<file path="src/rtl/npc_predict_unit_pkg.sv">
// Shared types and constants for the fetch-stage next-PC unit and its BTB.
package npc_pkg;

    localparam int XLEN_DEF        = 32;
    localparam int BTB_ENTRIES_DEF = 16;
    localparam logic [31:0] RESET_PC_DEF = 32'h0000_0000;

    function automatic int idx_w(input int entries);
        return $clog2(entries);
    endfunction

    localparam int IDX_W_DEF = idx_w(BTB_ENTRIES_DEF);
    localparam int TAG_W_DEF = XLEN_DEF - IDX_W_DEF - 2;

    // 2-bit direction counter encoding; ctr[1] is the taken prediction.
    localparam logic [1:0] SNT = 2'd0;
    localparam logic [1:0] WNT = 2'd1;
    localparam logic [1:0] WT  = 2'd2;
    localparam logic [1:0] ST  = 2'd3;

    typedef struct packed {
        logic                 valid;
        logic [TAG_W_DEF-1:0] tag;
        logic [XLEN_DEF-1:0]  target;
        logic [1:0]           ctr;
    } btb_entry_t;

endpackage

</file>
<file path="src/rtl/npc_predict_unit_btb_table.sv">
// Direct-mapped BTB: combinational lookup on the fetch PC, single training
// write port with 2-bit saturating direction counters.
module btb_table
    import npc_pkg::*;
#(
    parameter int XLEN        = XLEN_DEF,
    parameter int BTB_ENTRIES = BTB_ENTRIES_DEF
) (
    input  logic            clk,
    input  logic            rst,
    input  logic [XLEN-1:0] rd_pc,
    output logic            rd_hit,
    output logic [XLEN-1:0] rd_target,
    input  logic            wr_valid,
    input  logic [XLEN-1:0] wr_pc,
    input  logic            wr_taken,
    input  logic [XLEN-1:0] wr_target
);

    localparam int IDX_W = idx_w(BTB_ENTRIES);
    localparam int TAG_W = XLEN - IDX_W - 2;

    // The entry struct is sized from the package defaults, so the table
    // geometry must match them.
    if (XLEN != XLEN_DEF || BTB_ENTRIES != BTB_ENTRIES_DEF) begin : g_cfg_check
        $error("btb_table: geometry differs from npc_pkg entry layout");
    end

    btb_entry_t mem_q [BTB_ENTRIES];

    logic [IDX_W-1:0] rd_idx;
    logic [IDX_W-1:0] wr_idx;
    logic [TAG_W-1:0] rd_tag;
    logic [TAG_W-1:0] wr_tag;
    logic             unused_pc_lsb;

    assign rd_idx = rd_pc[IDX_W+1:2];
    assign rd_tag = rd_pc[XLEN-1:IDX_W+2];
    assign wr_idx = wr_pc[IDX_W+1:2];
    assign wr_tag = wr_pc[XLEN-1:IDX_W+2];
    assign unused_pc_lsb = ^{rd_pc[1:0], wr_pc[1:0]};

    function automatic logic [1:0] ctr_sat(input logic [1:0] ctr, input logic taken);
        if (taken) begin
            return (ctr == ST) ? ST : ctr + 2'd1;
        end
        return (ctr == SNT) ? SNT : ctr - 2'd1;
    endfunction

    btb_entry_t rd_entry;
    btb_entry_t wr_cur;
    btb_entry_t wr_entry_d;
    logic       wr_en;

    always_comb begin
        rd_entry  = mem_q[rd_idx];
        rd_hit    = rd_entry.valid && (rd_entry.tag == rd_tag) && rd_entry.ctr[1];
        rd_target = rd_entry.target;
    end

    always_comb begin
        wr_cur     = mem_q[wr_idx];
        wr_entry_d = wr_cur;
        wr_en      = 1'b0;
        if (wr_valid) begin
            if (wr_cur.valid && (wr_cur.tag == wr_tag)) begin
                wr_en          = 1'b1;
                wr_entry_d.ctr = ctr_sat(wr_cur.ctr, wr_taken);
                if (wr_taken) begin
                    wr_entry_d.target = wr_target;
                end
            end else if (wr_taken) begin
                // Allocation evicts whatever aliased entry lived at this index.
                wr_en             = 1'b1;
                wr_entry_d.valid  = 1'b1;
                wr_entry_d.tag    = wr_tag;
                wr_entry_d.target = wr_target;
                wr_entry_d.ctr    = WT;
            end
        end
    end

    always_ff @(posedge clk) begin
        if (rst) begin
            for (int i = 0; i < BTB_ENTRIES; i++) begin
                mem_q[i].valid <= 1'b0;
            end
        end else if (wr_en) begin
            mem_q[wr_idx] <= wr_entry_d;
        end
    end

endmodule

</file>
<file path="src/rtl/npc_predict_unit.sv">
// Fetch PC register with redirect/stall/prediction priority mux around the BTB.
module npc_predict_unit
    import npc_pkg::*;
#(
    parameter int              XLEN        = XLEN_DEF,
    parameter int              BTB_ENTRIES = BTB_ENTRIES_DEF,
    parameter logic [XLEN-1:0] RESET_PC    = XLEN'(RESET_PC_DEF)
) (
    input  logic            clk,
    input  logic            rst,
    input  logic            stall_f,
    input  logic            ex_redirect,
    input  logic [XLEN-1:0] ex_target,
    input  logic            id_redirect,
    input  logic [XLEN-1:0] id_target,
    input  logic            upd_valid,
    input  logic [XLEN-1:0] upd_pc,
    input  logic            upd_taken,
    input  logic [XLEN-1:0] upd_target,
    output logic [XLEN-1:0] pc_f,
    output logic            pred_taken_f,
    output logic [XLEN-1:0] pred_target_f
);

    logic [XLEN-1:0] pc_q;
    logic [XLEN-1:0] pc_d;
    logic            btb_hit;
    logic [XLEN-1:0] btb_target;

    btb_table #(
        .XLEN        (XLEN),
        .BTB_ENTRIES (BTB_ENTRIES)
    ) u_btb (
        .clk       (clk),
        .rst       (rst),
        .rd_pc     (pc_q),
        .rd_hit    (btb_hit),
        .rd_target (btb_target),
        .wr_valid  (upd_valid),
        .wr_pc     (upd_pc),
        .wr_taken  (upd_taken),
        .wr_target (upd_target)
    );

    always_comb begin
        pc_f          = pc_q;
        pred_taken_f  = btb_hit;
        pred_target_f = btb_hit ? btb_target : pc_q + XLEN'(4);
    end

    // Later pipeline stages know more, so they win over earlier ones and over stall.
    always_comb begin
        pc_d = pred_target_f;
        if (ex_redirect) begin
            pc_d = ex_target;
        end else if (id_redirect) begin
            pc_d = id_target;
        end else if (stall_f) begin
            pc_d = pc_q;
        end
    end

    always_ff @(posedge clk) begin
        if (rst) begin
            pc_q <= RESET_PC;
        end else begin
            pc_q <= pc_d;
        end
    end

endmodule

</file>
<file path="config.mk">
export PLATFORM = asap7
export DESIGN_NAME = npc_predict_unit
export DESIGN_NICKNAME = d
export VERILOG_FILES = /design/src/rtl/npc_predict_unit_pkg.sv /design/src/rtl/npc_predict_unit_btb_table.sv /design/src/rtl/npc_predict_unit.sv
export SDC_FILE = /design/constraint.sdc
export NUM_CORES = 1
export LEC_CHECK = 0
export BUFFER_PORTS_ARGS = -buffer_cell BUFx2_ASAP7_75t_R
export CORE_MARGIN = 1
export CORE_UTILIZATION = 25
export CORNER = BC
export DETAILED_ROUTE_END_ITERATION = 16
export SLEW_MARGIN = 20
export SYNTH_ARGS = -nofsm -noshare
export SYNTH_HDL_FRONTEND = slang
export SYNTH_HIERARCHICAL = 1
export SYNTH_MINIMUM_KEEP_SIZE = 0
export SYNTH_SLANG_ARGS = --single-unit
</file>
<file path="constraint.sdc">
# times in ps, capacitances in fF
create_clock -name clk -period 700 [get_ports clk]
set_input_delay 105 -clock clk [delete_from_list [all_inputs] [get_ports clk]]
set_output_delay 105 -clock clk [all_outputs]
set_load 0.5 [all_outputs]
</file>
<file path="asap7_excerpts/config.mk">
# Some lines of asap7/config.mk
# A value set with ?= is a default, which the design's own settings replace.
export DONT_USE_CELLS          = *x1p*_ASAP7* *xp*_ASAP7*
export DONT_USE_CELLS          += SDF* ICG*
export IO_PLACER_H             ?= M4
export IO_PLACER_V             ?= M5
export PLACE_DENSITY ?= 0.60
export MIN_ROUTING_LAYER       ?= M2
export MIN_CLK_ROUTING_LAYER   ?= M4
export MAX_ROUTING_LAYER       ?= M7
</file>
<file path="asap7_excerpts/tech.lef">
# Some lines of asap7/lef/asap7_tech_1x_201209.lef
LAYER M1
  TYPE ROUTING ;
  DIRECTION VERTICAL ;
  PITCH 0.036 ;
  WIDTH 0.018 ;
END M1
LAYER M2
  TYPE ROUTING ;
  DIRECTION HORIZONTAL ;
  WIDTH 0.018 ;
  PITCH 0.045 0.036 ;
END M2
LAYER M3
  TYPE ROUTING ;
  DIRECTION VERTICAL ;
  PITCH 0.036 ;
  WIDTH 0.018 ;
END M3
LAYER M4
  TYPE ROUTING ;
  DIRECTION HORIZONTAL ;
  PITCH 0.048 ;
  WIDTH 0.024 ;
END M4
LAYER M5
  TYPE ROUTING ;
  DIRECTION VERTICAL ;
  PITCH 0.048 ;
  WIDTH 0.024 ;
END M5
LAYER M6
  TYPE ROUTING ;
  DIRECTION HORIZONTAL ;
  PITCH 0.064 ;
  WIDTH 0.032 ;
END M6
LAYER M7
  TYPE ROUTING ;
  DIRECTION VERTICAL ;
  PITCH 0.064 ;
  WIDTH 0.032 ;
  TYPE ROUTING ;
  DIRECTION VERTICAL ;
END M7
# Some lines of asap7/lef/asap7sc7p5t_28_R_1x_220121a.lef
SITE asap7sc7p5t
  CLASS CORE ;
  SIZE 0.054 BY 0.270 ;
END asap7sc7p5t
</file>
<file path="asap7_excerpts/setRC.tcl">
# Some lines of asap7/setRC.tcl
# Resistance in kohm and capacitance in fF, per um of wire. Final timing uses extracted values instead.
set_layer_rc -layer M2 -resistance 4.62311E-02 -capacitance 1.84542E-01
set_layer_rc -layer M3 -resistance 3.63251E-02 -capacitance 1.53955E-01
set_layer_rc -layer M4 -resistance 2.03083E-02 -capacitance 1.89434E-01
set_layer_rc -layer M5 -resistance 1.93005E-02 -capacitance 1.71593E-01
set_layer_rc -layer M6 -resistance 1.18619E-02 -capacitance 1.76146E-01
set_layer_rc -layer M7 -resistance 1.25311E-02 -capacitance 1.47030E-01
set_wire_rc -signal -resistance 3.23151E-02 -capacitance 1.73323E-01
set_wire_rc -clock -resistance 5.13971E-02 -capacitance 1.44549E-01
</file>
<file path="asap7_excerpts/cells.lib">
/* Excerpt of the cell library that the flow read, with its values unchanged. Cells: for some kinds
   of gate, the type with the most total area after synthesis (run 1). Some cells of the worst setup
   path after layout (run 1) are included. Some of that path's arcs have their delay table, in full.
   All files have the units and conditions of the first. Other cells, attributes and tables are
   omitted. */
/* asap7/lib/NLDM/asap7sc7p5t_AO_RVT_FF_nldm_211120.lib.gz */
library (asap7sc7p5t_AO_RVT_FF_nldm_211120) {
  delay_model : table_lookup;
  capacitive_load_unit (1,ff);
  leakage_power_unit : "1pW";
  time_unit : "1ps";
  voltage_unit : "1V";
  nom_temperature : 0;
  nom_voltage : 0.77;
  operating_conditions (PVT_0P77V_0C) {
    process : 1;
    temperature : 0;
    voltage : 0.77;
  }
  cell (AO21x1_ASAP7_75t_R) {
    area : 0.08748;
    leakage_power () {
      value : 82.0151;
    }
    pin (Y) {
      direction : output;
      function : "(A1 * A2) + (B)";
    }
    pin (A1) {
      direction : input;
      capacitance : 0.620008;
      rise_capacitance : 0.620008;
      fall_capacitance : 0.611597;
    }
    pin (A2) {
      direction : input;
      capacitance : 0.634173;
      rise_capacitance : 0.634173;
      fall_capacitance : 0.634001;
    }
    pin (B) {
      direction : input;
      capacitance : 0.634463;
      rise_capacitance : 0.626818;
      fall_capacitance : 0.634463;
    }
  }
}
/* asap7/lib/NLDM/asap7sc7p5t_INVBUF_RVT_FF_nldm_220122.lib.gz */
library (asap7sc7p5t_INVBUF_RVT_FF_nldm_211120) {
  lu_table_template (delay_template_7x7_x1) {
    variable_1 : input_net_transition;
    variable_2 : total_output_net_capacitance;
  }
  cell (BUFx2_ASAP7_75t_R) {
    area : 0.0729;
    leakage_power () {
      value : 86.9786;
    }
    pin (Y) {
      direction : output;
      function : "A";
      timing () {
        related_pin : "A";
        timing_sense : positive_unate;
        timing_type : combinational;
        cell_rise (delay_template_7x7_x1) {
          index_1 ("5, 10, 20, 40, 80, 160, 320");
          index_2 ("1.44, 2.88, 5.76, 11.52, 23.04, 46.08, 92.16");
          values ( \
            "12.833, 15.1458, 19.2469, 27.0069, 42.2618, 72.6543, 133.354", \
            "14.375, 16.6819, 20.7855, 28.5441, 43.7948, 74.1835, 134.892", \
            "17.1077, 19.4002, 23.4934, 31.2509, 46.5124, 76.8973, 137.61", \
            "20.8177, 23.184, 27.2907, 35.1222, 50.3904, 80.7705, 141.482", \
            "25.6039, 28.1015, 32.3042, 40.0777, 55.4388, 85.8452, 146.558", \
            "31.6728, 34.398, 38.8072, 46.5747, 61.8341, 92.0182, 152.527", \
            "38.4882, 41.6179, 46.4592, 54.3858, 69.8277, 100.137, 160.306" \
          );
        }
      }
    }
    pin (A) {
      direction : input;
      capacitance : 0.577042;
      rise_capacitance : 0.577042;
      fall_capacitance : 0.576706;
    }
  }
}
/* asap7/lib/NLDM/asap7sc7p5t_OA_RVT_FF_nldm_211120.lib.gz */
library (asap7sc7p5t_OA_RVT_FF_nldm_211120) {
  lu_table_template (delay_template_7x7_x1) {
    variable_1 : input_net_transition;
    variable_2 : total_output_net_capacitance;
  }
  cell (OA211x2_ASAP7_75t_R) {
    area : 0.11664;
    leakage_power () {
      value : 109.87;
    }
    pin (Y) {
      direction : output;
      function : "(A1 * B * C) + (A2 * B * C)";
      timing () {
        related_pin : "A2";
        timing_sense : positive_unate;
        timing_type : combinational;
        cell_fall (delay_template_7x7_x1) {
          index_1 ("5, 10, 20, 40, 80, 160, 320");
          index_2 ("1.44, 2.88, 5.76, 11.52, 23.04, 46.08, 92.16");
          values ( \
            "22.2619, 25.0591, 29.6048, 37.3094, 51.3001, 78.3218, 131.979", \
            "23.5575, 26.3436, 30.8953, 38.6125, 52.609, 79.6357, 133.335", \
            "26.6167, 29.4031, 33.9049, 41.622, 55.6125, 82.6471, 136.315", \
            "32.2548, 35.0184, 39.5436, 47.3294, 61.2242, 88.2751, 141.917", \
            "40.6716, 43.6046, 48.3554, 56.2732, 70.4795, 97.5142, 151.143", \
            "52.8442, 56.0481, 61.1071, 69.2472, 83.2346, 110.642, 164.012", \
            "70.808, 74.3536, 79.8881, 88.4913, 102.952, 129.892, 183.625" \
          );
        }
      }
    }
    pin (A1) {
      direction : input;
      capacitance : 0.541166;
      rise_capacitance : 0.536639;
      fall_capacitance : 0.541166;
    }
    pin (A2) {
      direction : input;
      capacitance : 0.570419;
      rise_capacitance : 0.570067;
      fall_capacitance : 0.570419;
    }
    pin (B) {
      direction : input;
      capacitance : 0.437017;
      rise_capacitance : 0.437017;
      fall_capacitance : 0.430291;
    }
    pin (C) {
      direction : input;
      capacitance : 0.447261;
      rise_capacitance : 0.447261;
      fall_capacitance : 0.439142;
    }
  }
}
/* asap7/lib/NLDM/asap7sc7p5t_SIMPLE_RVT_FF_nldm_211120.lib.gz */
library (asap7sc7p5t_SIMPLE_RVT_FF_nldm_250407) {
  lu_table_template (delay_template_7x7) {
    variable_1 : input_net_transition;
    variable_2 : total_output_net_capacitance;
  }
  cell (NAND2x1_ASAP7_75t_R) {
    area : 0.08748;
    cell_leakage_power : 73.0228;
    leakage_power () {
      value : 73.0228;
    }
    pin (Y) {
      direction : output;
      function : "(!A) + (!B)";
    }
    pin (A) {
      direction : input;
      capacitance : 1.07898;
      rise_capacitance : 1.07898;
      fall_capacitance : 1.04531;
    }
    pin (B) {
      direction : input;
      capacitance : 1.08055;
      rise_capacitance : 1.07894;
      fall_capacitance : 1.08055;
    }
  }
  cell (OR3x1_ASAP7_75t_R) {
    area : 0.08748;
    pin (Y) {
      direction : output;
      function : "(A) + (B) + (C)";
      timing () {
        related_pin : "B";
        timing_sense : positive_unate;
        timing_type : combinational;
        cell_fall (delay_template_7x7) {
          index_1 ("5, 10, 20, 40, 80, 160, 320");
          index_2 ("0.72, 1.44, 2.88, 5.76, 11.52, 23.04, 46.08");
          values ( \
            "19.2169, 21.7814, 26.0397, 33.4254, 47.1044, 73.8192, 127.044", \
            "20.2748, 22.8326, 27.0857, 34.4821, 48.1633, 74.8882, 128.115", \
            "22.4748, 25.0305, 29.2927, 36.6892, 50.3726, 77.0935, 130.352", \
            "25.9875, 28.6273, 33.0291, 40.5594, 54.3197, 81.0686, 134.302", \
            "31.447, 34.216, 38.7115, 46.3394, 60.2711, 87.1582, 140.417", \
            "40.3625, 43.3191, 47.9924, 55.8124, 69.782, 96.7108, 150.181", \
            "54.7927, 58.0733, 63.2417, 71.4313, 85.6963, 112.686, 165.906" \
          );
        }
      }
    }
    pin (A) {
      direction : input;
      capacitance : 0.653695;
      rise_capacitance : 0.653695;
      fall_capacitance : 0.652467;
    }
    pin (B) {
      direction : input;
      capacitance : 0.613187;
      rise_capacitance : 0.60146;
      fall_capacitance : 0.613187;
    }
    pin (C) {
      direction : input;
      capacitance : 0.646268;
      rise_capacitance : 0.633163;
      fall_capacitance : 0.646268;
    }
  }
}
/* asap7/lib/NLDM/asap7sc7p5t_SEQ_RVT_FF_nldm_220123.lib */
library (asap7sc7p5t_SEQ_RVT_FF_nldm_220123) {
  cell (DFFHQNx1_ASAP7_75t_R) {
    area : 0.2916;
    leakage_power () {
      value : 150.698;
    }
    pin (QN) {
      direction : output;
      function : "IQN";
    }
    pin (CLK) {
      direction : input;
      capacitance : 0.52201;
      rise_capacitance : 0.517449;
      fall_capacitance : 0.52201;
    }
    pin (D) {
      direction : input;
      capacitance : 0.62135;
      rise_capacitance : 0.62135;
      fall_capacitance : 0.619256;
    }
    ff (IQN,IQNN) {
      clocked_on : "CLK";
      next_state : "!D";
    }
  }
}
</file>
# After elaboration in Yosys (flattened, before gate mapping)
# Memories as Yosys holds them, arrays and structs flattened. A register that Yosys moved wholly into a read port is not among the register bits.
# Index checks and enable logic that the tools add are counted.
# word_totals
regBits	32
mem_bits_rw	976
inputBits	135
out_inout_bits	65
elab_cells	42
mem_count	1
# classes
addsub	3
n_eq_ne	4
n_mux	28
n_reduce_logical	5
# mem_list
name	depth	word_bits	rd	rd_ports_with_merged_regs	write_ports	line_no	source
u_btb.mem_q	16	61	2	1	16	npc_predict_unit_btb_table.sv:29	btb_entry_t mem_q [BTB_ENTRIES];
# ops
operator	n
$mux W61	3
$mux W32	5
$reduce_or A61 Y1	1
$eq A26 B26 Y1	2
$mux W34	1
$add A32 B3 Y32 const B	1
$mux W27	1
$mux W4	3
$mux W1	10
$mux W2	5
$logic_and A1 B1 Y1	3
$ne A3 B1 Y1 const B	1
$add A2 B1 Y2 const B	1
$eq A2 B2 Y1 const B	1
$logic_not A2 Y1	1
$sub A2 B1 Y2 const B	1

# Longest topological paths before layout
# Gate-level depths: netlist (run 1).
# An unclocked memory read counts as a cell.
# depth
depth_word	10
ltp_mapped	19
depth_no_buf	17

# By module
# The synthesis (run 1) kept the hierarchy.
# modules_own_cells
module	n_inst	cells_per_inst	area_each_um2	seq_area_each_um2
btb_table	1	7476	873.998	284.602
npc_predict_unit	1	373	43.696	9.331

# Least setup slack after synthesis (run 1)
# No wires, ideal clock.
# synth_timing
kind	register to output
start	register pc_q[2] (netlist: pc_f[2])
end	output pred_target_f[30]
t_arrival_ps	437.4
t_required_ps	595.0
path_slack_ps	157.6
stages_incl_launch_ff	18
path_buffers	7
path_cell_list	DFFHQNx1 -> INVx1 -> BUFx2 -> BUFx2 -> BUFx2 -> BUFx2 -> AO21x1 -> OA21x2 -> AO21x1 -> XNOR2x2 -> AND4x1 -> AND5x1 -> AND5x1 -> BUFx2 -> BUFx2 -> BUFx2 -> AND2x2 -> AO21x1
# synth_via
elab_chain_cells	2
# synth_lines
element	line_no	source
from (decl)	npc_predict_unit.sv:25	logic [XLEN-1:0] pc_q;
from (signal assigned)	npc_predict_unit.sv:67	pc_q <= pc_d;
$add A32 B3 Y32	npc_predict_unit.sv:48	pred_target_f = btb_hit ? btb_target : pc_q + XLEN'(4);
$mux W32	npc_predict_unit.sv:48	
to (decl)	npc_predict_unit.sv:22	output logic [XLEN-1:0] pred_target_f
# No other way between the ends.

# Worst setup path after layout (run 1)
# layout_timing
start	register pc_q[2] (netlist: pc_f[2])
end	output pred_target_f[16]
# The elaborated chain is that of the path after synthesis.

# Use of the excerpt's cells after synthesis (run 1)
# synth_cell_usage
lib_cell	n	total_area_um2
DFFHQNx1	1008	293.933
OA211x2	891	103.926
AO21x1	1094	95.703
NAND2x1	925	80.919
BUFx2	651	47.458
OR3x1	369	32.280
other types (45)	2911	263.475
all cells	7849	917.694

# Slew, load and delay along the final worst setup path (run 1)
# With extracted wires. A load is pins plus wire; the timer also models wire resistance, so a delay can differ from the table's value at that load.
# layout_launch
kind	register to output
launch_clk_at_ps	77.7
# layout_path_arcs
lib_cell	arc	edges	wire_delay_in_ps	input_slew_ps	load_fF	arc_delay_ps	out_arrival_ps
DFFHQNx1	CLK->QN	rise->rise	0.0	14.2	6.75	56.6	134.4
INVx3	A->Y	rise->fall	1.1	49.1	19.57	26.1	161.6
BUFx6f	A->Y	fall->fall	5.4	52.3	75.64	29.7	196.7
OA211x2	A2->Y	fall->fall	70.7	224.9	0.84	58.7	326.2
OR3x1	B->Y	fall->fall	0.1	14.4	0.84	21.6	347.9
AND3x1	B->Y	fall->fall	0.1	9.7	0.77	12.5	360.5
AO21x1	B->Y	fall->fall	0.1	8.3	2.57	20.6	381.1
XNOR2x2	B->Y	fall->rise	0.7	17.1	0.84	22.7	404.6
AND4x1	A->Y	rise->rise	0.1	7.9	0.61	19.3	423.9
AND5x1	B->Y	rise->rise	0.0	9.5	1.79	30.3	454.2
AND5x1	A->Y	rise->rise	0.3	18.1	2.53	32.9	487.5
BUFx4f	A->Y	rise->rise	0.1	22.4	46.66	30.8	518.5
AND2x2	A->Y	rise->rise	31.2	121.5	1.29	25.0	574.7
AO31x2	B->Y	rise->rise	0.1	10.1	3.70	22.4	597.2
BUFx2	A->Y	rise->rise	0.9	17.4	1.01	15.7	613.7
# layout_path_end
t_arrival_ps	613.9
t_required_ps	595.0
path_slack_ps	-18.9

==> metrics.md, run 1 <==
| Metric | Value |
|---|---|
| Outcome | complete, but fails checks |
| Failing checks | negative setup slack |
| Crit-path max FO | 75 |
| Area Growth Syn to Fin | 2.21% |
| Startpoint Class | flip-flop |
| CTS Buffer Depth | 3 |
| Worst reg2reg setup slack | about 110 ps |
| Combinational share of power | 30.0% |
| Max-cap violations | 0 |
| Worst Tran Pin Value | roughly 270 ps |
| Buffers on Ports | 197 |
| Fmax | around 1.4 GHz |
| Pleak | approximately 600 nW |
| GR Overflow Total | 0 |
| Detailed-route wire length | 32100 um |
| Ys async rst share | 0% |
| GP Congestion | 0.602 |
| Inst Count DP | 8090 |
| Final worst-path setup slack | -18.9 ps |
| Share of post-route cells with drive strength above 1 | between 30% and 40% |
| FILL cells | 15.5k |
| CTS H-tree depth | 2 |
| Die area | 0.00392 sq mm |
| Xor and xnor fraction of the mapped netlist area | 0.524% |
| Die H | 62.6 um |
| TritonCTS Buffers | 53 |
| Final Max Slew Viols | 0 |
| Detailed Place HPWL | 18800 um |
| Root Buffer | BUFx16f |
| Final setup viols | 14 |
| Initial Util | between 20% and 30% |
| Yosys reg bits | 1008 |
| Syn nets | between 7k and 8k |
| # hold bufs at CTS | 0 |
| Largest family of logic cells by synthesized area | compound AO/OA/AOI/OAI gates |
| M4 Wirelength | slightly below 5000 um |
| Worst IR Drop VDD | 3930 uV |
| Synth top area share | 32.0% |
| Post-route insts no fill | 8191 |
| Yosys cell types | 51 |
| Simple-Gate Fraction of Synth Area | around a fifth |
| First-pass DRT Iterations | 5 |
| Clk pin slew, worst setup/hold paths | 14 ps |
| Antenna Nets Post-Route | 0 |
| M2 WL | 10700 um |
| Rel. slew slack | 17.0% |
| Final Cycle Share | 103% |
| Hold Path Cell Cnt | 1 |
| Area of the multi-input gates | 525 sq um |
| WL/cell | slightly below 4 um |
| Power per standard cell area | 8020 mW/mm^2 |
| DR WL M3 | around 15000 um |
| Most frequent cells in the layout | 1094 x AO21x1, 1008 x DFFHQNx1, 917 x NAND2x1 |
| Sequential cell area | 294 sq um |
| CP Capture Type | primary output |
| Worst-Skew Late Latency | about 83 ps |
| Area contributors post-synth | DFFHQNx1 32%, OA211x2 11%, AO21x1 10% |
| HP Class | flip-flop to flip-flop |
| Most used DFF post-synth | DFFHQNx1 |
| Vias in the first global route | 64.1k |
| Worst Path Required | 595 ps |
| Boundary Pins | 200 |
| Setup bufs post-CTS | 0 |
| R2R cell count | 17 |
| Clk_skew | 13.9 ps |
| DRC Markers | 0 |
| Reg power frac | 42.1% |
| Seq/Total Area, Yosys | 32.0% |
| Ant. Diodes | 0 |
| Site Rows | between 200 and 250 |
| First-pass GRT wire length | ~44000 um |
| PnR Total Power | roughly 7.5 mW |
| Via count | slightly below 80k |
| Iter 0 DRT Violations | 2219 |
| Synth warn | 33 |
| Post-synthesis compound-gate area fraction | 36.1% |
| Placeable Area | 0.00366 sq mm |
| Crit path kind | flip-flop to primary output |
| Post-synthesis adder-cell area fraction | 0% |
| # clock sinks | about 1.0k |
| Sw Share | 30.1% |
| Vias per inst | 9.44 |
| WP data arrival | 614 ps |
| Largest net degree at the start of global routing | 138 |
| Post-Syn Instances | 7849 |
| Hold violation total from the final report | 0 |
| Mapped Avg Cell Area | 0.117 sq um |
| Commonest non-fill, non-tap cell in the layout | AO21x1 |
| Area leader, netlist | DFFHQNx1 |
| Tmin final | between 700 and 800 ps |
| Switching pwr | 2.26 mW |
| Die X | around 63 um |
| GRT Util Overall | 9.31% |
| Pint | 5.26 mW |
| Clock share of power | 27.9% |
| Cell Area, Synth | 918 sq um |
| Nets | 7608 |
| CTS tree | done |
## through the flow
step | instance area [sq um] | setup WS [ps] | util [%] | setup TNS (ps) | hold slack (ps)
2_1_floorplan | 918 | 158 | - | 0 | 35.8
3_3_place_gp | 906 | 60.8 | 24.8 | 0 | 36.8
3_5_place_dp | 906 | 60.3 | 24.8 | 0 | 37.1
4_1_cts | 937 | 4.52 | 25.6 | 0 | 24.2
5_1_grt | 938 | -3.32 | 25.6 | -4.19 | 31.8
6_report | 938 | -18.9 | 25.6 | -154 | 38.0
## kinds of logic after synthesis
group           after synthesis
xor+xnor                     30
simple gates               2095
buf+inv                    1559
flops                      1008
compound gates             3157
## worst max-delay path, cell delays in order (launching register included)
cell and delay [ps]:
DFFHQNx1 57, INVx3 26, BUFx6f 30, OA211x2 59, OR3x1 22, AND3x1 13
AO21x1 21, XNOR2x2 23, AND4x1 19, AND5x1 30, AND5x1 33, BUFx4f 31
AND2x2 25, AO31x2 22, BUFx2 16
## metal layers
metal,vias to the layer above,share of wire (%),global-route usage (%)
M1,26600,-,-
M2,42900,33,20.7
M3,7133,48,19.3
M4,628,15,3.29
M5,18,3.2,1.92
M6,0,0.093,0.0741
M7,-,0,0
## cell usage after synthesis (all sizes together) (4+ instances only)
| cell | instances |
|---|---|
| AO21 | 1220 |
| DFFHQN | 1008 |
| NAND2 | 928 |
| OA211 | 891 |
| BUF | 822 |
| INV | 737 |
| OA21 | 543 |
| AND3 | 444 |
| OR3 | 374 |
| AOI21 | 339 |
| NOR2 | 117 |
| OR4 | 63 |
| AND2 | 52 |
| OAI21 | 41 |
| AND4 | 33 |
| OR2 | 33 |
| NAND3 | 28 |
| XNOR2 | 26 |
| AO221 | 16 |
| OA33 | 16 |
| AO22 | 14 |
| AND5 | 13 |
| AOI211 | 13 |
| OA22 | 13 |
| AO32 | 12 |
| AOI22 | 12 |
| OAI22 | 9 |
| AO31 | 6 |
| OR5 | 6 |
| NOR3 | 4 |
| OA222 | 4 |
| XOR2 | 4 |
## worst paths after layout
| path | from | endpoint |
|---|---|---|
| worst max-delay path | pc_f[2]$_SDFFE_PP0P_ | pred_target_f[16] |
| worst min-delay path | u_btb/mem_q[2][60]$_SDFFCE_PN0P_ | u_btb/mem_q[2][60]$_SDFFCE_PN0P_ |
| worst max register to register | pc_f[2]$_SDFFE_PP0P_ | pc_f[4]$_SDFFE_PP0P_ |
| worst min register to register | u_btb/mem_q[2][60]$_SDFFCE_PN0P_ | u_btb/mem_q[2][60]$_SDFFCE_PN0P_ |
## timing repair
action,in CTS,in global routing
gates resized for setup,7,8
setup endpoints to repair,26,21
cloned,0,0
pin swaps,0,1
## sequential cells by signal, summed over array words and instances (netlist names)
register / count
pc_f: 32
u_btb/mem_q: 976
## power by group through the flow
stage                     clock [mW]  combinational (mW)  sequential, mW
after global routing            2.15                2.33            3.18
after global placement             0                2.19            3.23
after floorplan                    0                1.98            3.21
final                           2.10                2.26            3.17
after detailed placement           0                2.21            3.24
after CTS                       2.09                2.22            3.17
## area by class of cell
cell class,count,area share (%)
well taps,674,2.10
inverters,737,3.47
clock inverters,19,0.196
flip-flops and latches,1008,31.3
clock buffers,80,3.07
repair buffers,391,3.83
multi-input cells,5282,56.0
(Power assumes the default switching activity.)
==> run 2: changes to the inputs <==
--- a/config.mk
+++ b/config.mk
@@ -5,11 +5,11 @@
 export SDC_FILE = /design/constraint.sdc
 export NUM_CORES = 1
 export LEC_CHECK = 0
-export BUFFER_PORTS_ARGS = -buffer_cell BUFx2_ASAP7_75t_R
 export CORE_MARGIN = 1
 export CORE_UTILIZATION = 25
 export CORNER = BC
 export DETAILED_ROUTE_END_ITERATION = 16
+export DONT_BUFFER_PORTS = 1
 export SLEW_MARGIN = 20
 export SYNTH_ARGS = -nofsm -noshare
 export SYNTH_HDL_FRONTEND = slang
==> run 2 against run 1 <==
Compared with the run above:
- the flow still finishes with violations (negative setup slack)
- core utilization fell by 0.089 points
- via count fell by 1.3%
- largest cell class unchanged
- final area fell by 0.35%
- final cell count fell by 1.7%
- routed wire length fell by 2.3%
- count of clock-buffer cells in the layout rose by 1
==> metrics.md, run 2 (synthesized netlist as in run 1, its figures left out) <==
| Metric | Value |
|---|---|
| Outcome | complete, but fails checks (unchanged) |
| Failing checks | negative setup slack (unchanged) |
| Worst-Skew Late Latency | 83 ps (about the same) |
| Crit path kind | input pin to flip-flop (was flip-flop to primary output) |
| Tmin final | 740 ps (was 719 ps) |
| Die H | 62.6 um (unchanged) |
| Final setup viols | 169 (was 14) |
| HP Class | input pin to flip-flop (was flip-flop to flip-flop) |
| GP Congestion | 0.594 (was 0.602) |
| Commonest non-fill, non-tap cell in the layout | AO21x1 (unchanged) |
| CTS H-tree depth | 2 (unchanged) |
| Buffers on Ports | 0 (was 197) |
| Reg-to-Reg Start | pc_f[3]$_SDFFE_PP0P_ (was pc_f[2]$_SDFFE_PP0P_) |
| Reg power frac | 43.0% (was 42.1%) |
| GR Overflow Total | 0 (unchanged) |
| Share of post-route cells with drive strength above 1 | 28.8% (was 30.1%) |
| Setup WS pre-CTS | 47.7 ps (was 60.3 ps) |
| Final Cycle Share | 106% (was 103%) |
| Hold violation total from the final report | 0 (unchanged) |
| Pleak | 613 nW (was 608 nW) |
| Hold slack | 20.4 ps (was 38.0 ps) |
| Initial Util | 25.1% (unchanged) |
| Detailed-route wire length | 31400 um (was 32100 um) |
| Boundary Pins | 200 (unchanged) |
| Worst Path Required | 769 ps (was 595 ps) |
| CTS Buffer Depth | 3 (unchanged) |
| PnR Total Power | 7.37 mW (was 7.52 mW) |
| Clock share of power | 26.7% (was 27.9%) |
| Final design utilization | 25.5% (was 25.6%) |
| Startpoint Class | input pin (was flip-flop) |
| # clock sinks | 1008 (unchanged) |
| R2R cell count | 19 (was 17) |
| Site Rows | 224 (unchanged) |
| Vias in the first global route | 63.1k (was 64.1k) |
| Combinational share of power | 30.3% (was 30.0%) |
| Finished Cell Area | 935 sq um (was 938 sq um) |
| First-pass GRT wire length | 42700 um (was 43700 um) |
| CP Capture Type | flip-flop (was primary output) |
| WP data arrival | 808 ps (was 614 ps) |
| Top sig layer | M6 (unchanged) |
| Crit path from | upd_pc[2] (was pc_f[2]$_SDFFE_PP0P_) |
| FILL cells | 15.3k (was 15.5k) |
| Max reg flops | 976 (unchanged) |
| Dpl cell area | 904 sq um (was 906 sq um) |
| Max-cap violations | 0 (unchanged) |
| Final worst-path setup slack | -39.9 ps (was -18.9 ps) |
| Die X | 62.6 um (unchanged) |
| Nets | 7476 (was 7608) |
| Worst Tran Pin Value | 290 ps (was 266 ps) |
| Ant. Diodes | 0 (unchanged) |
| Worst IR Drop VDD | 3040 uV (was 3930 uV) |
| Area Growth Syn to Fin | 1.85% (was 2.21%) |
| GRT Util Overall | 9.12% (was 9.31%) |
| DRC Markers | 0 (unchanged) |
| Reg with most FFs | u_btb/mem_q (unchanged) |
| DR WL M3 | 15300 um (was 15500 um) |
| Power per standard cell area | 7880 mW/mm^2 (was 8020 mW/mm^2) |
| Critical Path Sink | u_btb/mem_q[12][6]$_DFFE_PP_ (was pred_target_f[16]) |
| Pint | 5.16 mW (was 5.26 mW) |
| Largest net degree at the start of global routing | 185 (was 138) |
| CP peak stage delay | 61 ps (was 59 ps) |
| Slowest CP cell | BUFx24 (was OA211x2) |
| Most used cell, CP | BUFx24 (was AND5x1) |
| Crit-path max FO | 126 (was 75) |
| Clk pin slew, worst setup/hold paths | 15 ps (was 14 ps) |
| Sw Share | 29.9% (was 30.1%) |
| Most frequent cells in the layout | 1094 x AO21x1, 1007 x DFFHQNx1, 917 x NAND2x1 (was 1094 x AO21x1, 1008 x DFFHQNx1, 917 x NAND2x1) |
| Iter 0 DRT Violations | 2088 (was 2219) |
| Inst Count DP | 7953 (was 8090) |
| Total Neg Setup Slack | -1872 ps (was -154 ps) |
| Clk_skew | 11.6 ps (was 13.9 ps) |
| TritonCTS Buffers | 52 (was 53) |
| Rel. slew slack | 9.26% (was 17.0%) |
| Vias per inst | 9.48 (was 9.44) |
| M2 WL | 10300 um (was 10700 um) |
| Antenna Nets Post-Route | 0 (unchanged) |
| Root Buffer | BUFx16f (unchanged) |
| Switching pwr | 2.21 mW (was 2.26 mW) |
| CP cell instances | BUFx24, BUFx24, BUFx24, OA211x2, OR3x1, AO33x2, AOI211x1, AND5x1, AND5x2, AO31x2, BUFx6f, BUFx24, AND3x1, AO21x2 (was INVx3, BUFx6f, OA211x2, OR3x1, AND3x1, AO21x1, XNOR2x2, AND4x1, AND5x1, AND5x1, BUFx4f, AND2x2, AO31x2, BUFx2) |
| WL/cell | 3.90 um (was 3.92 um) |
| First-pass DRT Iterations | 4 (was 5) |
| Worst reg2reg setup slack | 119 ps (was 113 ps) |
| Final Max Slew Viols | 0 (unchanged) |
| Fmax | 1.35 GHz (was 1.39 GHz) |
| Detailed Place HPWL | 18900 um (was 18800 um) |
| M4 Wirelength | 4770 um (was 4940 um) |
| CTS tree | done (unchanged) |
| Placeable Area | 0.00366 sq mm (unchanged) |
| Die area | 0.00392 sq mm (unchanged) |
| Post-route insts no fill | 8055 (was 8191) |
| RSZ-0062 raised after global routing | false |
| R2R Path End | pc_f[1]$_SDFFE_PP0P_ (was pc_f[4]$_SDFFE_PP0P_) |
| Via count | 76.3k (was 77.3k) |
run 2: how the worst min path moves through the flow:
| stage | start | end | slack (ps) | cells after the start |
|---|---|---|---|---|
| floorplan | u_btb/mem_q[6][60]$_SDFFCE_PN0P_ | u_btb/mem_q[6][60]$_SDFFCE_PN0P_ | 36 | 1 |
| global placement | u_btb/mem_q[2][60]$_SDFFCE_PN0P_ | u_btb/mem_q[2][60]$_SDFFCE_PN0P_ | 37 | 1 |
| detailed placement | u_btb/mem_q[10][60]$_SDFFCE_PN0P_ | u_btb/mem_q[10][60]$_SDFFCE_PN0P_ | 37 | 1 |
| CTS | rst | pc_f[16]$_SDFFE_PP0P_ | 5 | 1 |
| global route | rst | pc_f[14]$_SDFFE_PP0P_ | 15 | 1 |
| finish | rst | pc_f[16]$_SDFFE_PP0P_ | 20 | 1 |
run 2: layout make-up:
cell class / count / area, sq um / area share [%]
inverter: 737 / 32.5 / 3.48
multi-input combinational: 5282 / 525 / 56.2
sequential: 1008 / 294 / 31.4
clock buffer: 81 / 26.7 / 2.86
timing repair buffer: 260 / 35.5 / 3.80
clock inverter: 13 / 1.17 / 0.125
tap: 674 / 19.7 / 2.10
run 2: repair_timing:
item | 4_1_cts | 5_1_grt
pin swaps | 0 | 1
cloned | 0 | 0
setup endpoints to repair | 27 | 28
resized for setup | 6 | 8
hold buffers | 0 | 0
setup buffers | 0 | 1
run 2: worst max-delay path: cells and delay by family:
kind	cells	cell delay, ps
buf+inv	5	179
compound gates	5	150
simple gates	4	135
run 2: routing by layer:
| layer | global-route usage (%) | vias to the layer above |
|---|---|---|
| M4 | 3.33 | 596 |
| M2 | 19.8 | 42500 |
| M5 | 1.79 | 43 |
| M1 | - | 26400 |
| M6 | 0.197 | 0 |
| M3 | 19.2 | 6824 |
| M7 | 0 | - |
run 2: power by group through the flow:
| stage | registers, mW | logic, mW | clock network (mW) |
|---|---|---|---|
| after floorplan | 3.21 | 1.98 | 0 |
| after global placement | 3.23 | 2.17 | 0 |
| after detailed placement | 3.24 | 2.19 | 0 |
| after CTS | 3.17 | 2.20 | 1.97 |
| after global routing | 3.19 | 2.31 | 2.02 |
| final | 3.17 | 2.24 | 1.96 |
==> run 3: changes to the inputs <==
--- a/config.mk
+++ b/config.mk
@@ -10,6 +10,7 @@
 export CORNER = BC
 export DETAILED_ROUTE_END_ITERATION = 16
 export DONT_BUFFER_PORTS = 1
+export GPL_TIMING_DRIVEN = 0
 export SLEW_MARGIN = 20
 export SYNTH_ARGS = -nofsm -noshare
 export SYNTH_HDL_FRONTEND = slang
==> run 3 against run 2 <==
Compared with the run above:
- the flow now finishes without violations
- core utilization increased by 0.87 points
- power increased by 3.8%
- clock skew increased by 6.1 ps
- critical path type is now flip-flop to primary output
- critical endpoint is now pred_target_f[18]
- largest cell class unchanged
- highest routed layer is now M7
==> metrics.md, run 3 (synthesized netlist as in run 1, its figures left out) <==
| Metric | Value |
|---|---|
| Worst IR Drop VDD | 3160 uV (was 3040 uV) |
| CTS H-tree depth | 2 (unchanged) |
| Worst-Skew Late Latency | 88 ps (was 83 ps) |
| Total Neg Setup Slack | 0 ps (was -1872 ps) |
| Antenna Nets Post-Route | 0 (unchanged) |
| Vias per inst | 10.3 (was 9.48) |
| Tmin final | 700 ps (was 740 ps) |
| Iter 0 DRT Violations | 2425 (was 2088) |
| Outcome | finished, final reports clean (was complete, but fails checks) |
| Final Cycle Share | 99.9% (was 106%) |
| R2R Path End | pc_f[18]$_SDFFE_PP0P_ (was pc_f[1]$_SDFFE_PP0P_) |
| Root Buffer | BUFx16f (unchanged) |
| Pleak | 627 nW (was 613 nW) |
| Clk pin slew, worst setup/hold paths | 19 ps (was 15 ps) |
| Sw Share | 32.5% (was 29.9%) |
| First-pass DRT Iterations | 6 (was 4) |
| Initial Util | 25.1% (unchanged) |
| CP cell instances | INVx1, BUFx2, INVx2, BUFx2, BUFx2, AO21x1, XNOR2x2, AND4x1, AND5x1, AND5x2, INVx1, BUFx2, OA21x2, OA21x2, AO21x1 (was BUFx24, BUFx24, BUFx24, OA211x2, OR3x1, AO33x2, AOI211x1, AND5x1, AND5x2, AO31x2, BUFx6f, BUFx24, AND3x1, AO21x2) |
| Worst reg2reg setup slack | 155 ps (was 119 ps) |
| Largest net degree at the start of global routing | 27 (was 185) |
| Detailed Place HPWL | 33300 um (was 18900 um) |
| Reg with most FFs | u_btb/mem_q (unchanged) |
| Worst Tran Pin Value | 139 ps (was 290 ps) |
| CP Capture Type | primary output (was flip-flop) |
| HP Class | input pin to flip-flop (unchanged) |
| Crit-path max FO | 10 (was 126) |
| Max-cap violations | 0 (unchanged) |
| Die X | 62.6 um (unchanged) |
| Site Rows | 224 (unchanged) |
| Share of post-route cells with drive strength above 1 | 33.5% (was 28.8%) |
| Placeable Area | 0.00366 sq mm (unchanged) |
| Buffers on Ports | 0 (unchanged) |
| Clk_skew | 17.7 ps (was 11.6 ps) |
| GP Congestion | 0.725 (was 0.594) |
| Hold Startpoint | ex_target[27] (was rst) |
| Hold Crit Endpoint | pc_f[27]$_SDFFE_PP0P_ (was pc_f[16]$_SDFFE_PP0P_) |
| Worst Path Required | 595 ps (was 769 ps) |
| Slowest CP cell | DFFHQNx1 (was BUFx24) |
| Max reg flops | 976 (unchanged) |
| Hold Path Cell Cnt | 1 (unchanged) |
| Fmax | 1.43 GHz (was 1.35 GHz) |
| RSZ-0062 raised after global routing | false (unchanged) |
| Boundary Pins | 200 (unchanged) |
| Switching pwr | 2.48 mW (was 2.21 mW) |
| Clock share of power | 26.2% (was 26.7%) |
| Post-route insts no fill | 8619 (was 8055) |
| TritonCTS Buffers | 52 (unchanged) |
| Die area | 0.00392 sq mm (unchanged) |
| Area Growth Syn to Fin | 5.31% (was 1.85%) |
| Reg-to-Reg Start | pc_f[5]$_SDFFE_PP0P_ (was pc_f[3]$_SDFFE_PP0P_) |
| CTS Buffer Depth | 3 (unchanged) |
| Rel. slew slack | 56.5% (was 9.26%) |
| CP peak stage delay | 45 ps (was 61 ps) |
| Final setup viols | 0 (was 169) |
| Via count | 89.1k (was 76.3k) |
| Commonest non-fill, non-tap cell in the layout | AO21x1 (unchanged) |
| Detailed-route wire length | 44900 um (was 31400 um) |
| Vias in the first global route | 70.7k (was 63.1k) |
| Combinational share of power | 32.2% (was 30.3%) |
| WP data arrival | 595 ps (was 808 ps) |
| # clock sinks | 1008 (unchanged) |
| CTS tree | done (unchanged) |
| Hold slack | 20.9 ps (was 20.4 ps) |
| Final Max Slew Viols | 0 (unchanged) |
| DRC Markers | 0 (unchanged) |
| GR Overflow Total | 0 (unchanged) |
| Hold violation total from the final report | 0 (unchanged) |
| Pint | 5.16 mW (about the same) |
| Nets | 8038 (was 7476) |
| First-pass GRT wire length | 57400 um (was 42700 um) |
| WL/cell | 5.21 um (was 3.90 um) |
| Inst Count DP | 8523 (was 7953) |
| Power per standard cell area | 7910 mW/mm^2 (was 7880 mW/mm^2) |
| Most used cell, CP | BUFx2 (was BUFx24) |
| Crit path kind | flip-flop to primary output (was input pin to flip-flop) |
| Reg power frac | 41.7% (was 43.0%) |
| Startpoint Class | flip-flop (was input pin) |
| R2R cell count | 16 (was 19) |
| Die H | 62.6 um (unchanged) |
| Ant. Diodes | 0 (unchanged) |
| Most frequent cells in the layout | 1094 x AO21x1, 1006 x DFFHQNx1, 925 x NAND2x1 (was 1094 x AO21x1, 1007 x DFFHQNx1, 917 x NAND2x1) |
| GRT Util Overall | 13.0% (was 9.12%) |
-- run 3: cell count changes in the layout (fill, tap and decap cells not counted), sizes merged --
cell     previous run  this run
CKINVDC             0         1
INV               750       758
BUF               341       896
-- run 3: worst max-delay path by stage --
stage	startpoint	end	slack, ps	depth (start not counted)
2_1_floorplan	pc_f[2]$_SDFFE_PP0P_	pred_target_f[30]	158	17
3_3_place_gp	pc_f[2]$_SDFFE_PP0P_	pred_target_f[30]	6	17
3_5_place_dp	pc_f[2]$_SDFFE_PP0P_	pred_target_f[30]	5	17
4_1_cts	pc_f[5]$_SDFFE_PP0P_	pred_target_f[30]	0.9	15
5_1_grt	pc_f[2]$_SDFFE_PP0P_	pred_target_f[30]	0.5	17
6_report	pc_f[5]$_SDFFE_PP0P_	pred_target_f[18]	0.4	15
-- run 3: power by group through the flow --
stage / Combinational [mW] / Clock (mW) / Sequential [mW]
global route: 2.49 / 2.04 / 3.20
floorplan: 1.98 / 0 / 3.21
global placement: 2.35 / 0 / 3.25
detailed placement: 2.38 / 0 / 3.25
finish: 2.46 / 2.00 / 3.19
CTS: 2.38 / 1.98 / 3.18
-- run 3: worst max-delay path, delay by kind of cell (launching register included) --
| family | cells | cell delay, ps |
|---|---|---|
| and+or+nand+nor | 3 | 84 |
| AOI/OAI and AO/OA | 4 | 91 |
| DFF | 1 | 45 |
| buffers and inverters | 7 | 230 |
| xor gates and xnor gates | 1 | 29 |
-- run 3: metrics by stage --
step / area (sq um) / total power [mW] / worst slack [ps] / utilization, %
2_1_floorplan: 918 / 5.19 / 158 / -
3_3_place_gp: 937 / 5.60 / 5.94 / 25.6
3_5_place_dp: 937 / 5.63 / 5.13 / 25.6
4_1_cts: 966 / 7.55 / 0.851 / 26.4
5_1_grt: 966 / 7.73 / 0.498 / 26.4
6_report: 966 / 7.65 / 0.373 / 26.4
-- run 3: layout make-up --
type,count,area [sq um]
fillers,16000,2690
multi-input cells,5282,524
flip-flops and latches,1008,294
plain buffers,821,67.7
inverters,737,32.3
clock buffers,74,26.0
well taps,674,19.7
clock inverters,22,2.38
repair buffers,1,0.0875
-- run 3: routing by layer --
layer / GRT usage (%) / up-vias / wire length (um)
M1: - / 27500 / -
M2: 25.3 / 47700 / 12600
M3: 25.0 / 11400 / 19700
M4: 8.30 / 2265 / 9010
M5: 5.37 / 211 / 3240
M6: 0.225 / 20 / 254
M7: 0.0351 / - / 23
-- run 3: what timing repair did --
item	in CTS	in global routing
setup buffers	0	1
setup endpoints to repair	32	7
gates resized for setup	30	3
hold endpoints to repair	0	0
hold buffers	0	0
